### src/rtl/axi_ar_arbiter_if.sv
// AR-channel bundle between two read masters, the arbiter and three slaves.
// The master modport is the arbiter's view: it drives the shared slave-side AR bus.
interface axi_ar_arbiter_if #(
    parameter int ADDR_WIDTH = 32,
    parameter int ID_WIDTH   = 4,
    parameter int LEN_WIDTH  = 4
);
    logic                  ARVALID_M0;
    logic                  ARVALID_M1;
    logic [ADDR_WIDTH-1:0] ARADDR_M0;
    logic [ADDR_WIDTH-1:0] ARADDR_M1;
    logic [ID_WIDTH-1:0]   ARID_M0;
    logic [ID_WIDTH-1:0]   ARID_M1;
    logic [LEN_WIDTH-1:0]  ARLEN_M0;
    logic [LEN_WIDTH-1:0]  ARLEN_M1;
    logic                  ARREADY_M0;
    logic                  ARREADY_M1;

    logic                  ARVALID_S1;
    logic                  ARVALID_S2;
    logic                  ARVALID_SD;
    logic                  ARREADY_S1;
    logic                  ARREADY_S2;
    logic                  ARREADY_SD;
    logic [ADDR_WIDTH-1:0] ARADDR_S;
    logic [ID_WIDTH:0]     ARID_S;
    logic [LEN_WIDTH-1:0]  ARLEN_S;

    logic                  r_fire_last;
    logic [1:0]            grant;
    logic [1:0]            slave_sel;
    logic                  busy;

    modport master (
        input  ARVALID_M0, ARVALID_M1, ARADDR_M0, ARADDR_M1,
        input  ARID_M0, ARID_M1, ARLEN_M0, ARLEN_M1,
        output ARREADY_M0, ARREADY_M1,
        output ARVALID_S1, ARVALID_S2, ARVALID_SD,
        input  ARREADY_S1, ARREADY_S2, ARREADY_SD,
        output ARADDR_S, ARID_S, ARLEN_S,
        input  r_fire_last,
        output grant, slave_sel, busy
    );

    modport slave (
        output ARVALID_M0, ARVALID_M1, ARADDR_M0, ARADDR_M1,
        output ARID_M0, ARID_M1, ARLEN_M0, ARLEN_M1,
        input  ARREADY_M0, ARREADY_M1,
        input  ARVALID_S1, ARVALID_S2, ARVALID_SD,
        output ARREADY_S1, ARREADY_S2, ARREADY_SD,
        input  ARADDR_S, ARID_S, ARLEN_S,
        output r_fire_last,
        input  grant, slave_sel, busy
    );
endinterface

### src/rtl/axi_ar_arbiter.sv
// Two-master round-robin AR arbiter with address decode to S1/S2/SD.
// One transaction at a time: the grant is held until the R burst's last beat.
module axi_ar_arbiter #(
    parameter int ADDR_WIDTH = 32,
    parameter int ID_WIDTH   = 4,
    parameter int LEN_WIDTH  = 4
) (
    input  logic              ACLK,
    input  logic              ARESETn,
    axi_ar_arbiter_if.master  bus
);
    typedef enum logic [1:0] {IDLE = 2'd0, ADDR = 2'd1, DATA = 2'd2} state_t;

    state_t                state_reg, state_next;
    logic                  ptr_reg, ptr_next;   // index of the master that wins a tie
    logic [1:0]            grant_reg, grant_next;
    logic [1:0]            sel_reg, sel_next;
    logic [ADDR_WIDTH-1:0] addr_reg, addr_next;
    logic [ID_WIDTH:0]     id_reg, id_next;
    logic [LEN_WIDTH-1:0]  len_reg, len_next;

    logic                  win;
    logic [ADDR_WIDTH-1:0] win_addr;
    logic [ID_WIDTH-1:0]   win_id;
    logic [LEN_WIDTH-1:0]  win_len;
    logic [1:0]            win_sel;
    logic [2:0]            s_valid;
    logic [2:0]            s_ready;
    logic [1:0]            m_ready;
    logic                  sel_ready;

    assign s_ready = {bus.ARREADY_SD, bus.ARREADY_S2, bus.ARREADY_S1};

    for (genvar gi = 0; gi < 3; gi++) begin : g_slave
        assign s_valid[gi] = (state_reg == ADDR) && (sel_reg == 2'(gi));
    end

    // Only the selected slave's valid can be high, so this picks its ready.
    assign sel_ready = |(s_valid & s_ready);

    for (genvar gi = 0; gi < 2; gi++) begin : g_master
        assign m_ready[gi] = (state_reg == ADDR) && grant_reg[gi] && sel_ready;
    end

    always_comb begin
        state_next = state_reg;
        ptr_next   = ptr_reg;
        grant_next = grant_reg;
        sel_next   = sel_reg;
        addr_next  = addr_reg;
        id_next    = id_reg;
        len_next   = len_reg;

        win      = (bus.ARVALID_M0 && bus.ARVALID_M1) ? ptr_reg : bus.ARVALID_M1;
        win_addr = win ? bus.ARADDR_M1 : bus.ARADDR_M0;
        win_id   = win ? bus.ARID_M1   : bus.ARID_M0;
        win_len  = win ? bus.ARLEN_M1  : bus.ARLEN_M0;

        if (win_addr[31:16] == 16'h0000)
            win_sel = 2'b00;
        else if (win_addr[31:16] == 16'h0001)
            win_sel = 2'b01;
        else
            win_sel = 2'b10;

        case (state_reg)
            IDLE: begin
                if (bus.ARVALID_M0 || bus.ARVALID_M1) begin
                    state_next = ADDR;
                    grant_next = win ? 2'b10 : 2'b01;
                    sel_next   = win_sel;
                    addr_next  = win_addr;
                    id_next    = {win, win_id};
                    len_next   = win_len;
                end
            end
            ADDR: begin
                // r_fire_last is deliberately ignored here.
                if (sel_ready) begin
                    state_next = DATA;
                    ptr_next   = grant_reg[0];
                end
            end
            DATA: begin
                if (bus.r_fire_last) begin
                    state_next = IDLE;
                    grant_next = 2'b00;
                end
            end
            default: state_next = IDLE;
        endcase
    end

    always_ff @(posedge ACLK or negedge ARESETn) begin
        if (!ARESETn) begin
            state_reg <= IDLE;
            ptr_reg   <= 1'b0;
            grant_reg <= 2'b00;
            sel_reg   <= 2'b00;
            addr_reg  <= '0;
            id_reg    <= '0;
            len_reg   <= '0;
        end else begin
            state_reg <= state_next;
            ptr_reg   <= ptr_next;
            grant_reg <= grant_next;
            sel_reg   <= sel_next;
            addr_reg  <= addr_next;
            id_reg    <= id_next;
            len_reg   <= len_next;
        end
    end

    assign bus.ARVALID_S1 = s_valid[0];
    assign bus.ARVALID_S2 = s_valid[1];
    assign bus.ARVALID_SD = s_valid[2];
    assign bus.ARREADY_M0 = m_ready[0];
    assign bus.ARREADY_M1 = m_ready[1];
    assign bus.ARADDR_S   = addr_reg;
    assign bus.ARID_S     = id_reg;
    assign bus.ARLEN_S    = len_reg;
    assign bus.grant      = grant_reg;
    assign bus.slave_sel  = sel_reg;
    assign bus.busy       = (state_reg != IDLE);
endmodule

### src/flat_wrapper.sv
// flat-port wrapper written by rule: the top's interface ports become plain ports
module axi_ar_arbiter_flat 
#(
    parameter int ADDR_WIDTH = 32,
    parameter int ID_WIDTH   = 4,
    parameter int LEN_WIDTH  = 4
)
  (ACLK, ARESETn, bus_ARVALID_M0, bus_ARVALID_M1, bus_ARADDR_M0, bus_ARADDR_M1, bus_ARID_M0, bus_ARID_M1, bus_ARLEN_M0, bus_ARLEN_M1, bus_ARREADY_M0, bus_ARREADY_M1, bus_ARVALID_S1, bus_ARVALID_S2, bus_ARVALID_SD, bus_ARREADY_S1, bus_ARREADY_S2, bus_ARREADY_SD, bus_ARADDR_S, bus_ARID_S, bus_ARLEN_S, bus_r_fire_last, bus_grant, bus_slave_sel, bus_busy);
  axi_ar_arbiter_if #(.ADDR_WIDTH(ADDR_WIDTH), .ID_WIDTH(ID_WIDTH), .LEN_WIDTH(LEN_WIDTH)) bus_i ();
  input  logic ACLK;
  input  logic ARESETn;
  input wire logic [$bits(bus_i.ARVALID_M0)-1:0] bus_ARVALID_M0;
  input wire logic [$bits(bus_i.ARVALID_M1)-1:0] bus_ARVALID_M1;
  input wire logic [$bits(bus_i.ARADDR_M0)-1:0] bus_ARADDR_M0;
  input wire logic [$bits(bus_i.ARADDR_M1)-1:0] bus_ARADDR_M1;
  input wire logic [$bits(bus_i.ARID_M0)-1:0] bus_ARID_M0;
  input wire logic [$bits(bus_i.ARID_M1)-1:0] bus_ARID_M1;
  input wire logic [$bits(bus_i.ARLEN_M0)-1:0] bus_ARLEN_M0;
  input wire logic [$bits(bus_i.ARLEN_M1)-1:0] bus_ARLEN_M1;
  output wire logic [$bits(bus_i.ARREADY_M0)-1:0] bus_ARREADY_M0;
  output wire logic [$bits(bus_i.ARREADY_M1)-1:0] bus_ARREADY_M1;
  output wire logic [$bits(bus_i.ARVALID_S1)-1:0] bus_ARVALID_S1;
  output wire logic [$bits(bus_i.ARVALID_S2)-1:0] bus_ARVALID_S2;
  output wire logic [$bits(bus_i.ARVALID_SD)-1:0] bus_ARVALID_SD;
  input wire logic [$bits(bus_i.ARREADY_S1)-1:0] bus_ARREADY_S1;
  input wire logic [$bits(bus_i.ARREADY_S2)-1:0] bus_ARREADY_S2;
  input wire logic [$bits(bus_i.ARREADY_SD)-1:0] bus_ARREADY_SD;
  output wire logic [$bits(bus_i.ARADDR_S)-1:0] bus_ARADDR_S;
  output wire logic [$bits(bus_i.ARID_S)-1:0] bus_ARID_S;
  output wire logic [$bits(bus_i.ARLEN_S)-1:0] bus_ARLEN_S;
  input wire logic [$bits(bus_i.r_fire_last)-1:0] bus_r_fire_last;
  output wire logic [$bits(bus_i.grant)-1:0] bus_grant;
  output wire logic [$bits(bus_i.slave_sel)-1:0] bus_slave_sel;
  output wire logic [$bits(bus_i.busy)-1:0] bus_busy;
  assign bus_i.ARVALID_M0 = bus_ARVALID_M0;
  assign bus_i.ARVALID_M1 = bus_ARVALID_M1;
  assign bus_i.ARADDR_M0 = bus_ARADDR_M0;
  assign bus_i.ARADDR_M1 = bus_ARADDR_M1;
  assign bus_i.ARID_M0 = bus_ARID_M0;
  assign bus_i.ARID_M1 = bus_ARID_M1;
  assign bus_i.ARLEN_M0 = bus_ARLEN_M0;
  assign bus_i.ARLEN_M1 = bus_ARLEN_M1;
  assign bus_ARREADY_M0 = bus_i.ARREADY_M0;
  assign bus_ARREADY_M1 = bus_i.ARREADY_M1;
  assign bus_ARVALID_S1 = bus_i.ARVALID_S1;
  assign bus_ARVALID_S2 = bus_i.ARVALID_S2;
  assign bus_ARVALID_SD = bus_i.ARVALID_SD;
  assign bus_i.ARREADY_S1 = bus_ARREADY_S1;
  assign bus_i.ARREADY_S2 = bus_ARREADY_S2;
  assign bus_i.ARREADY_SD = bus_ARREADY_SD;
  assign bus_ARADDR_S = bus_i.ARADDR_S;
  assign bus_ARID_S = bus_i.ARID_S;
  assign bus_ARLEN_S = bus_i.ARLEN_S;
  assign bus_i.r_fire_last = bus_r_fire_last;
  assign bus_grant = bus_i.grant;
  assign bus_slave_sel = bus_i.slave_sel;
  assign bus_busy = bus_i.busy;
  axi_ar_arbiter #(.ADDR_WIDTH(ADDR_WIDTH), .ID_WIDTH(ID_WIDTH), .LEN_WIDTH(LEN_WIDTH)) u_core (.ACLK(ACLK), .ARESETn(ARESETn), .bus(bus_i));
endmodule
### config.mk
export PLATFORM = ihp-sg13g2
export DESIGN_NAME = axi_ar_arbiter_flat
export DESIGN_NICKNAME = d
export VERILOG_FILES = /design/src/rtl/axi_ar_arbiter_if.sv /design/src/rtl/axi_ar_arbiter.sv /design/src/flat_wrapper.sv
export SDC_FILE = /design/constraint.sdc
export NUM_CORES = 1
export LEC_CHECK = 0
export BUFFER_PORTS_ARGS = -buffer_cell sg13g2_buf_2
export CAP_MARGIN = 15
export CORE_ASPECT_RATIO = 1.25
export CORE_MARGIN = 17
export CORE_UTILIZATION = 45
export DETAILED_ROUTE_END_ITERATION = 7
export PLACE_DENSITY = 0.78
export SYNTH_ARGS = -nofsm -noshare
export SYNTH_HDL_FRONTEND = slang
export SYNTH_SLANG_ARGS = --single-unit
export TNS_END_PERCENT = 50
### constraint.sdc
create_clock -name ACLK -period 2.5 [get_ports ACLK]
set_input_delay 0.125 -clock ACLK [delete_from_list [all_inputs] [get_ports ACLK]]
set_output_delay 0.125 -clock ACLK [all_outputs]
set_load 0.05 [all_outputs]
# == Word level (Yosys, flattened, before mapping) ==
# Index checks and enable logic that the tools add are counted.
# op_classes
bitwise_logic,1
eq_ne,8
n_mux,13
reduce_logical,19
# op_table
operator,n
$mux W32,1
$eq A16 B1 Y1 const B,1
$logic_not A16 Y1,1
$mux W2,7
$logic_and A1 B1 Y1,8
$mux W4,2
$pmux W2 S3,1
$reduce_and A3 Y1,2
$eq A2 B1 Y1 const B,2
$eq A2 B2 Y1 const B,2
$logic_not A2 Y1,2
$ne A2 B1 Y1 const B,2
$pmux W2 S2,1
$reduce_and A2 Y1,2
$reduce_bool A2 Y1,2
$and A3 B3 Y3,1
$reduce_or A3 Y1,1
$ne A2 B2 Y1 const B,1
$logic_or A1 B1 Y1,1
$mux W1,1
# word_totals
in_bits,88
register_bits,48
word_cells,48
output_inout_bits,51

# == Logic depth before layout (Yosys ltp) ==
# Gate-level depths: netlist of the first run.
# depth
ltp_word,6
mapped_depth,6
depth_no_buf,4

# == Least setup slack after synthesis of the first run ==
# No wires, ideal clock.
# synth_path
path_type,reg2out
from,register u_core.sel_reg[1] (netlist: u_core.bus.slave_sel[1])
to,output bus_ARREADY_M0
t_arrival_ps,977
path_stages_with_launch,5
setup_slack_ps,1398
t_required_ps,2375
n_path_buf,0
path_cell_list,dfrbpq_1 > mux2_1 > a22oi_1 > nor2_1 > and2_1
# synth_via
elab_chain_cells,5
elab_cells_between_ends,9
cone_classes,eq/ne (2); bitwise (1); reduce/logical (6)
# synth_lines
item,line,text
from (decl),axi_ar_arbiter.sv:17,"logic [1:0] sel_reg, sel_next;"
from (signal assigned),axi_ar_arbiter.sv:107,sel_reg <= sel_next;
"$eq A2 B1 Y1, or another cell as far along",axi_ar_arbiter.sv:35,assign s_valid[gi] = (state_reg == ADDR) && (sel_reg == 2'(gi));
$logic_and A1 B1 Y1,axi_ar_arbiter.sv:35,
$and A3 B3 Y3 *,axi_ar_arbiter.sv:39,assign sel_ready = |(s_valid & s_ready);
$reduce_or A3 Y1 *,axi_ar_arbiter.sv:39,
$logic_and A1 B1 Y1 *,axi_ar_arbiter.sv:42,assign m_ready[gi] = (state_reg == ADDR) && grant_reg[gi] && sel_ready;
to (decl),flat_wrapper.sv:20,output wire logic [$bits(bus_i.ARREADY_M0)-1:0] bus_ARREADY_M0;
# Mark *: on every way between the ends. The rest lies on a longest branch, timed or not.

# == Worst setup path in the final report of the first run ==
# layout_path
from,register u_core.state_reg[0]
to,register u_core.addr_reg[4] (netlist: u_core.bus.ARADDR_S[4])
# layout_via
elab_chain_cells,2
# layout_lines
item,line,text
from (decl),axi_ar_arbiter.sv:14,"state_t state_reg, state_next;"
from (signal assigned),axi_ar_arbiter.sv:104,state_reg <= state_next;
$logic_not A2 Y1,axi_ar_arbiter.sv:66,case (state_reg)
$reduce_and A2 Y1 (no line),--,
to (signal assigned),axi_ar_arbiter.sv:108,addr_reg <= addr_next;
to (decl),axi_ar_arbiter.sv:18,"logic [ADDR_WIDTH-1:0] addr_reg, addr_next;"
# Every way passes these cells.
# A chain may end at the register's enable or synchronous reset.

==> results of run 1 <==
[kinds of logic (layout without fill, tap and decap cells)]
group,after synthesis,count (layout),synth area share
flip-flops,48,48,0.507
AO/OA/AOI/OAI,10,10,0.0215
buffers and inverters,13,169,0.0758
AND/OR/NAND/NOR,32,32,0.0657
multiplexers,84,84,0.330
[cell type report]
cell class	count	area, um2
fillers	511	4070
flip-flops and latches	48	2350
multi-input cells	126	1940
repair buffers	157	1390
clock buffers	9	131
inverters	3	16.3
[power groups by stage]
stage | Clock [mW] | Sequential (mW) | Combinational [mW]
4_1_cts | 0.295 | 1.70 | 1.64
3_5_place_dp | 0 | 1.71 | 1.64
3_3_place_gp | 0 | 1.71 | 1.62
6_report | 0.285 | 1.70 | 1.62
2_1_floorplan | 0 | 2.26 | 0.711
5_1_grt | 0.326 | 1.73 | 1.71
[metal layers]
metal | vias to the layer above | routed length, um | GRT usage
Metal5 | - | 0 | 0
Metal3 | 34 | 4280 | 0.113
Metal1 | 1037 | - | -
Metal4 | 0 | 122 | 0
Metal2 | 875 | 5740 | 0.198
[worst min-delay path: stages]
cell,delay (ps)
sg13g2_buf_2,60
sg13g2_nand4_1,40
sg13g2_nand3_1,70
[worst paths after layout]
kind                                                       end  cells past startpoint                                start
setup / recovery            u_core.bus.ARADDR_S[4]$_DFFE_PN0P_                      5      u_core.state_reg[0]$_DFFE_PN0P_
hold / removal             u_core.bus.slave_sel[0]$_DFFE_PN0P_                      3                    bus_ARADDR_M0[16]
setup reg to reg            u_core.bus.ARADDR_S[4]$_DFFE_PN0P_                      5      u_core.state_reg[0]$_DFFE_PN0P_
hold reg to reg            u_core.bus.ARADDR_S[26]$_DFFE_PN0P_                      1  u_core.bus.ARADDR_S[26]$_DFFE_PN0P_
max in group asynchronous  u_core.bus.ARADDR_S[29]$_DFFE_PN0P_                      4                              ARESETn
min in group asynchronous   u_core.bus.ARADDR_S[6]$_DFFE_PN0P_                      1                              ARESETn
[placed cells by master, fill, tap and decap left out]
cell	count
sg13g2_a21o_1	1
sg13g2_a22oi_1	3
sg13g2_and2_1	2
sg13g2_and2_2	1
sg13g2_and4_1	2
sg13g2_buf_1	19
sg13g2_buf_2	138
sg13g2_buf_4	9
sg13g2_dfrbpq_1	48
sg13g2_inv_1	3
sg13g2_mux2_1	79
sg13g2_mux2_2	5
sg13g2_nand2_1	3
sg13g2_nand2b_1	2
sg13g2_nand3_1	1
sg13g2_nand4_1	2
sg13g2_nor2_1	4
sg13g2_nor2b_1	2
sg13g2_nor3_1	5
sg13g2_nor4_1	6
sg13g2_o21ai_1	6
sg13g2_or2_1	2
[metrics by stage]
step | instance area [um2] | setup slack [ps] | util | power (mW)
after CTS | 5830 | 1140 | 0.589 | 3.64
after global placement | 5700 | 1180 | 0.576 | 3.33
after detailed placement | 5700 | 1170 | 0.576 | 3.35
after global routing | 5830 | 993 | 0.589 | 3.77
final | 5830 | 1150 | 0.589 | 3.60
after floorplan | 4640 | 1400 | - | 2.97
==> qor.tcl, run 1 <==
set qor(run_status) {complete, no violations}
set qor(rows) 29
set qor(power_per_cell_area_mw_per_mm2) 619
set qor(slew_headroom) 0.897
set qor(critical-path-top-delay-family) {buffers and inverters}
set qor(final-setup-viol-count) 0
set qor(total_nets_after_synthesis) 275
set qor(crit_slowest_cell) {sg13g2_buf_1}
set qor(finalNetCount) 433
set qor(grt_pass1_vias) 2198
set qor(detailed_route_wire_length_um) 10100
set qor(post_cts_hold_buffer_count) 0
set qor(r2r_setup_slack_ps) 1150
set qor(fp.dieArea_mm2) 0.0184
set qor(timing.hold.ws_ps) 106
set qor(grt_setup_unrepaired) {no}
set qor(die_width_um) 125
set qor(timing.final.crit_share) 0.539
set qor(place_inst) 334
set qor(synth.yosys.warnings) 1
set qor(synth.yosys.seq_area_share) 0.507
set qor(timing.clock.skew_ps) 6.32
set qor(global_route.usage.total) 0.0750
set qor(layout-area-overhead-vs-synth_pct) 25.5
set qor(ant_nets) 0
set qor(cts_setup_buffers) 0
set qor(finalWeightedCongestion) 0.579
set qor(cts.root.buffer_cell) {sg13g2_buf_4}
set qor(synthesized_cell_area_mm2) 0.00464
set qor(share_comb_of_total_power) 0.450
set qor(hold_violations) 0
set qor(hpwlAfterDp_um) 8550
set qor(cts_made_buffers) 9
set qor(drt_first_pass_iters) 4
set qor(startpoint_type) {register}
set qor(sequentialPowerShare) 0.471
set qor(leading_cell_type_by_number_of_instances_after_synthesis) {sg13g2_mux2_1}
set qor(critical_path.max_stage_delay_ps) 260
set qor(leading_post_synthesis_cells_by_instance_count) {sg13g2_mux2_1 (79), sg13g2_dfrbpq_1 (48), sg13g2_nor4_1 (6), sg13g2_o21ai_1 (6)}
set qor(netlist-cell-type-count) 22
set qor(die-height_um) 148
set qor(power.net_switching_mw) 1.27
set qor(cts-htree-levels) 3
set qor(library_cell_appearing_most_often_on_the_critical_path) {sg13g2_buf_1}
set qor(crit_type) {register to register}
set qor(maxClockFrequency_mhz) 742
set qor(grt_first_pass_wirelength_um) 14800
set qor(grt_antenna_before_repair) 0
set qor(min_period_ps) 1350
set qor(synth_top_cells_by_area) {sg13g2_dfrbpq_1 (51%), sg13g2_mux2_1 (31%), sg13g2_buf_16 (4.9%)}
set qor(drcViolationCount) 0
set qor(cp_data_required_time_ps) 2610
set qor(tap-cell-count) 0
set qor(overflow) 0
set qor(stdcell_count) 343
set qor(n_antenna_cell) 0
set qor(tightest_slew_ps) 259
set qor(crit_chain) {or2_1, nor2_1, buf_1, buf_1, mux2_1}
set qor(post-synth-top-area-cell) {sg13g2_dfrbpq_1}
set qor(end_kind) {register}
set qor(swShare) 0.353
set qor(postSynthCellCount) 187
set qor(largest_reg_flops) 32
set qor(numClockSinks) 48
set qor(pin_count_of_the_biggest_net_entering_global_routing) 9
set qor(post_drt_wl_per_cell_um) 29.6
set qor(min_path_type) {input pin to register}
set qor(cts_resized) 0
set qor(maximum_clock_insertion_buffer_count) 2
set qor(yosysTopAreaCellShare) 0.507
set qor(maxCapViolCount) 0
set qor(placement.io_buffers) 138
set qor(fin_tns_setup_ps) 0
set qor(cts.reportedPaths.clkPinSlew_ps) 50
set qor(first_iter_violations) 124
set qor(syn_avg_cell_area_um2) 24.8
set qor(clk_latency_ps) 230
set qor(cell_internal_pwr_mw) 2.33
set qor(coreArea_mm2) 0.00989
set qor(p_leak_nw) 295
set qor(post_route_cells_drive_above_1_share) 0.446
set qor(clockPowerShare) 0.079
set qor(timing.critical_path.buf_inv) 2
set qor(route.detailed.vias_per_inst) 5.67
set qor(synth_flop_cell) {sg13g2_dfrbpq_1}
set qor(io-pin-count) 139
set qor(critical_path_peak_fanout) 8
set qor(start_util) 0.469
set qor(timing_max_transition_violations_final) 0
set qor(tritoncts) {built}
set qor(worst-endpoint-arrival_ps) 1460
set qor(max-vdd-ir-drop_mv) 3.99
set qor(routed-via-count) 1946
set qor(number_of_max_fanout_violations_in_the_final_report) 0
set qor(synth_seq_cells) 48
Power figures use the tool's default switching activity.
==> run 2, diff against run 1 <==
clock period = 1.3 ns   (was 2.5 ns; I/O delays follow)
==> run 2 against run 1 <==
Flip-flop and latch count stayed put. Highest routed layer unchanged. Core utilization is 0.92 points higher. Global-route usage is 0.13 points higher. Design area is 1.6% higher. Sequential power is 93% higher. Final cell count is 0.87% higher. Non-clock buffer count is 3 higher. Critical endpoint is now bus_ARREADY_M1.
==> qor.tcl, run 2 (synthesis results as in run 1) <==
set qor(maxCapViolCount) 0
set qor(first_iter_violations) 118
set qor(cts-htree-levels) 3
set qor(crit_type) {register to output pin}
set qor(slew_headroom) 0.913
set qor(stdcell_count) 346
set qor(post_cts_hold_buffer_count) 0
set qor(tritoncts) {built}
set qor(timing_max_transition_violations_final) 0
set qor(grt_setup_unrepaired) {no}
set qor(cts_made_buffers) 9
set qor(rows) 29
set qor(place_inst) 337
set qor(timing.final.crit_share) 0.907
set qor(final_critical_path_setup_slack_ps) 121
set qor(cts_setup_buffers) 0
set qor(sequentialPowerShare) 0.469
set qor(finalWeightedCongestion) 0.574
set qor(tap-cell-count) 0
set qor(fp.dieArea_mm2) 0.0184
set qor(drcViolationCount) 0
set qor(fin_tns_setup_ps) 0
set qor(routed-via-count) 1963
set qor(overflow) 0
set qor(grt_pass1_vias) 2130
set qor(critical_path_peak_fanout) 7
set qor(end_kind) {output pin}
set qor(ant_nets) 0
set qor(largest_reg_flops) 32
set qor(hpwlAfterDp_um) 8810
set qor(cts_resized) 0
set qor(coreArea_mm2) 0.00989
set qor(p_leak_nw) 290
set qor(die_width_um) 125
set qor(n_antenna_cell) 0
set qor(power_per_cell_area_mw_per_mm2) 1180
set qor(timing.clock.skew_ps) 4.01
set qor(layout-area-overhead-vs-synth_pct) 27.5
set qor(io-pin-count) 139
set qor(min_period_ps) 1180
set qor(die-height_um) 148
set qor(cts.reportedPaths.clkPinSlew_ps) 40
set qor(detailed_route_wire_length_um) 10300
set qor(maximum_clock_insertion_buffer_count) 2
set qor(route.metal4.wl_um) 165
set qor(mostFrequentLayoutCell) {sg13g2_buf_2}
set qor(maxClockFrequency_mhz) 848
set qor(drt_first_pass_iters) 4
set qor(final_cell_mix) {sg13g2_buf_2 (143), sg13g2_mux2_1 (79), sg13g2_dfrbpq_1 (48), sg13g2_buf_1 (13), sg13g2_buf_4 (10)}
set qor(route.detailed.vias_per_inst) 5.67
set qor(design_power_total_mw) 6.99
set qor(detail_route.wirelength.metal2_um) 5900
set qor(numClockSinks) 48
set qor(cp_data_required_time_ps) 1240
set qor(clockPowerShare) 0.079
set qor(post_route_cells_drive_above_1_share) 0.471
set qor(worst-endpoint-arrival_ps) 1110
set qor(placement.setup.worst_slack_ps) 165
set qor(global_route.usage.total) 0.0762
set qor(number_of_max_fanout_violations_in_the_final_report) 0
set qor(finalNetCount) 436
set qor(final-setup-viol-count) 0
set qor(startpoint_type) {register}
set qor(placement.io_buffers) 138
set qor(max-vdd-ir-drop_mv) 9.92
set qor(top_layer_reached_by_signal_wires) {Metal4}
set qor(metal3WireLength_um) 4230
set qor(min_path_type) {input pin to register}
set qor(start_util) 0.469
set qor(swShare) 0.352
set qor(hold_violations) 0
set qor(pin_count_of_the_biggest_net_entering_global_routing) 9
set qor(grt_first_pass_wirelength_um) 15100
set qor(clk_latency_ps) 220
set qor(final_core_utilization) 0.598
set qor(grt_antenna_before_repair) 0
set qor(tightest_slew_ps) 219
set qor(post_drt_wl_per_cell_um) 29.8
set qor(cell_internal_pwr_mw) 4.53
set qor(run_status) {complete, no violations}
set qor(share_comb_of_total_power) 0.452
set qor(power.net_switching_mw) 2.46
set qor(cts.root.buffer_cell) {sg13g2_buf_4}
run 2: cell types whose count changed in the layout (fill, tap and decap cells not counted):
cell	delta
sg13g2_buf_1	-6
sg13g2_buf_2	+5
sg13g2_buf_8	+3
sg13g2_buf_4	+1
sg13g2_nor2_1	-1
sg13g2_nor2_2	+1
run 2: through the flow:
step                instance area [um2]  hold slack [ps]
floorplan                          4640              162
global placement                   5780              275
detailed placement                 5780              284
CTS                                5910             43.4
global route                       5920             52.4
finish                             5920             51.0
run 2: cell type report:
type / count / area (um2)
clock buffer: 9 / 131
fill: 524 / 3980
sequential: 48 / 2350
inverter: 3 / 16.3
multi-input combinational: 126 / 1940
timing repair buffer: 160 / 1480
run 2: routing by layer:
metal   GRT usage  vias up
Metal4          0        0
Metal1          -     1045
Metal5          0        -
Metal2      0.208      879
Metal3      0.110       39
run 2: worst paths after layout:
| kind | slack, ps | start | endpoint | cells past startpoint |
|---|---|---|---|---|
| min in group asynchronous | 90 | ARESETn | u_core.bus.ARADDR_S[1]$_DFFE_PN0P_ | 1 |
| setup reg to reg | 170 | u_core.ptr_reg$_DFFE_PN0P_ | u_core.bus.ARADDR_S[8]$_DFFE_PN0P_ | 5 |
| hold / removal | 50 | bus_ARADDR_M0[16] | u_core.bus.slave_sel[0]$_DFFE_PN0P_ | 3 |
| max in group asynchronous | 830 | ARESETn | u_core.bus.ARADDR_S[20]$_DFFE_PN0P_ | 3 |
| setup / recovery | 120 | u_core.bus.slave_sel[1]$_DFFE_PN0P_ | bus_ARREADY_M1 | 5 |
| hold reg to reg | 320 | u_core.bus.ARADDR_S[22]$_DFFE_PN0P_ | u_core.bus.ARADDR_S[22]$_DFFE_PN0P_ | 1 |
run 2: power groups by stage:
stage	clock network, mW	logic, mW	registers [mW]
2_1_floorplan	0	1.37	4.35
3_3_place_gp	0	3.16	3.29
3_5_place_dp	0	3.19	3.31
4_1_cts	0.574	3.19	3.29
5_1_grt	0.626	3.33	3.35
6_report	0.554	3.16	3.28
run 2: critical path, cell delays in order, from the launching register on:
cell and delay (ps):
sg13g2_dfrbpq_1 240, sg13g2_mux2_1 160, sg13g2_a22oi_1 80, sg13g2_nor2_2 130, sg13g2_and2_1 130, sg13g2_buf_2 150
==> run 3, diff against run 2 <==
SETUP_SLACK_MARGIN = 0.2   (was unset)
==> run 3 against run 2 <==
First-iteration DRC count unchanged. Die area unchanged. Clock skew about the same. Global-route usage about the same. Critical path depth unchanged. Register-to-register slack better by 90 ps. Core utilization up 1.2 points. Maximum frequency up 13%. Design area up 2.1%. Non-clock buffer count up 8. Count of clock-buffer cells in the layout unchanged. Clock power about the same. Highest routed layer unchanged.
==> qor.tcl, run 3 (synthesis results as in run 1) <==
set qor(grt_setup_unrepaired) {yes}
set qor(drt_first_pass_iters) 4
set qor(worst_hold_path.num_cells) 3
set qor(ant_nets) 0
set qor(fin_tns_setup_ps) 0
set qor(cp_data_required_time_ps) 1240
set qor(final_cell_mix) {sg13g2_buf_2 (142), sg13g2_mux2_1 (79), sg13g2_dfrbpq_1 (45), sg13g2_buf_1 (17), sg13g2_buf_4 (13)}
set qor(clk_latency_ps) 220
set qor(maxClockFrequency_mhz) 956
set qor(finalWeightedCongestion) 0.574
set qor(tightest_slew_ps) 222
set qor(hpwlAfterDp_um) 8810
set qor(cts.root.buffer_cell) {sg13g2_buf_4}
set qor(timing.clock.skew_ps) 3.75
set qor(min-delay-start) {bus_ARADDR_M0[16]}
set qor(grt_first_pass_wirelength_um) 15200
set qor(placement.io_buffers) 138
set qor(r2r_setup_slack_ps) 260
set qor(routed-via-count) 1994
set qor(drcViolationCount) 0
set qor(worstHoldEndpoint) {u_core.bus.slave_sel[0]$_DFFE_PN0P_}
set qor(cts-htree-levels) 3
set qor(stdcell_count) 354
set qor(min_path_type) {input pin to register}
set qor(power_per_cell_area_mw_per_mm2) 1170
set qor(critical_path_peak_fanout) 6
set qor(final_core_utilization) 0.610
set qor(rr_startpoint) {u_core.ptr_reg$_DFFE_PN0P_}
set qor(final-setup-viol-count) 0
set qor(fp.dieArea_mm2) 0.0184
set qor(run_status) {complete, no violations}
set qor(route.detailed.vias_per_inst) 5.63
set qor(global_route.usage.total) 0.0765
set qor(worst-endpoint-arrival_ps) 980
set qor(coreArea_mm2) 0.00989
set qor(max-vdd-ir-drop_mv) 9.91
set qor(numClockSinks) 48
set qor(die_width_um) 125
set qor(final_critical_path_setup_slack_ps) 254
set qor(post_route_cells_drive_above_1_share) 0.483
set qor(fillCellCount) 511
set qor(timing_max_transition_violations_final) 0
set qor(die-height_um) 148
set qor(place_inst) 337
set qor(number_of_max_fanout_violations_in_the_final_report) 0
set qor(maxCapViolCount) 0
set qor(end_kind) {output pin}
set qor(first_iter_violations) 118
set qor(crit_type) {register to output pin}
set qor(number_of_cells_on_the_worst_reg_to_reg_path) 6
set qor(largest_reg_flops) 32
set qor(overflow) 0
set qor(tap-cell-count) 0
set qor(slew_headroom) 0.911
set qor(io-pin-count) 139
set qor(finalNetCount) 444
set qor(hold_violations) 0
set qor(min_period_ps) 1050
set qor(post_cts_hold_buffer_count) 0
set qor(layout-area-overhead-vs-synth_pct) 30.1
set qor(tritoncts) {built}
set qor(cts_made_buffers) 9
set qor(mostFrequentLayoutCell) {sg13g2_buf_2}
set qor(detailed_route_wire_length_um) 10400
set qor(grt_pass1_vias) 2145
set qor(crit-reg2reg-capture) {u_core.bus.ARADDR_S[30]$_DFFE_PN0P_}
set qor(grt_antenna_before_repair) 0
set qor(pin_count_of_the_biggest_net_entering_global_routing) 9
set qor(maximum_clock_insertion_buffer_count) 2
set qor(p_leak_nw) 287
set qor(post_drt_wl_per_cell_um) 29.4
set qor(startpoint_type) {register}
set qor(timing.final.crit_share) 0.805
set qor(n_antenna_cell) 0
set qor(rows) 29
set qor(cts.reportedPaths.clkPinSlew_ps) 40
set qor(start_util) 0.469
set qor(placement.setup.worst_slack_ps) 165
## run 3: changes by cell type in the layout (fill, tap and decap cells not counted), sizes merged
cell	previous run	this run
buf	169	177
## run 3: worst max-delay path, cell delays in order, from the launching register on
cell,delay (ps)
sg13g2_dfrbpq_2,220
sg13g2_mux2_1,170
sg13g2_a22oi_1,100
sg13g2_nor2_2,60
sg13g2_and2_1,100
sg13g2_buf_8,100
## run 3: cell type report
| type | instances | area (um2) | share of cell area |
|---|---|---|---|
| Clock buffer | 9 | 131 | 0.0216 |
| Multi-Input combinational cell | 126 | 1950 | 0.322 |
| Timing Repair Buffer | 168 | 1590 | 0.263 |
| Inverter | 3 | 16.3 | 0.00270 |
| Sequential cell | 48 | 2360 | 0.390 |
## run 3: routing by layer
layer	track usage	routed length, um
Metal2	0.209	5970
Metal3	0.110	4240
Metal4	0	193
Metal5	0	0
## run 3: repair_timing
| item | 4_1_cts | 5_1_grt |
|---|---|---|
| setup buffers | 1 | 7 |
| pin swaps | 1 | 3 |
| gates resized for setup | 3 | 13 |
| endpoints found under the setup margin | 11 | 46 |
## run 3: worst max-delay path by stage
stage / cells past startpoint / slack (ps) / startpoint / endpoint
final: 5 / 250 / u_core.bus.slave_sel[1]$_DFFE_PN0P_ / bus_ARREADY_M1
after detailed placement: 5 / 170 / u_core.ptr_reg$_DFFE_PN0P_ / u_core.bus.ARADDR_S[8]$_DFFE_PN0P_
after global placement: 5 / 210 / u_core.ptr_reg$_DFFE_PN0P_ / u_core.bus.ARADDR_S[13]$_DFFE_PN0P_
after CTS: 6 / 190 / u_core.state_reg[0]$_DFFE_PN0P_ / u_core.bus.slave_sel[0]$_DFFE_PN0P_
after global routing: 6 / 170 / u_core.state_reg[1]$_DFFE_PN0P_ / u_core.bus.slave_sel[0]$_DFFE_PN0P_
after floorplan: 4 / 250 / u_core.bus.slave_sel[1]$_DFFE_PN0P_ / u_core.ptr_reg$_DFFE_PN0P_
## run 3: power breakdown
part / internal [mW] / switching [mW] / total (mW)
clock: 0.255 / 0.302 / 0.556
sequential: 3.01 / 0.275 / 3.28
combinational: 1.35 / 1.90 / 3.24
## run 3: metrics by stage
stage / cell area (um2) / power [mW] / hold WS [ps]
global route: 6040 / 7.40 / 55.5
finish: 6040 / 7.08 / 52.2
detailed placement: 5780 / 6.50 / 284
floorplan: 4640 / 5.72 / 162
global placement: 5780 / 6.45 / 275
CTS: 5930 / 7.07 / 43.4
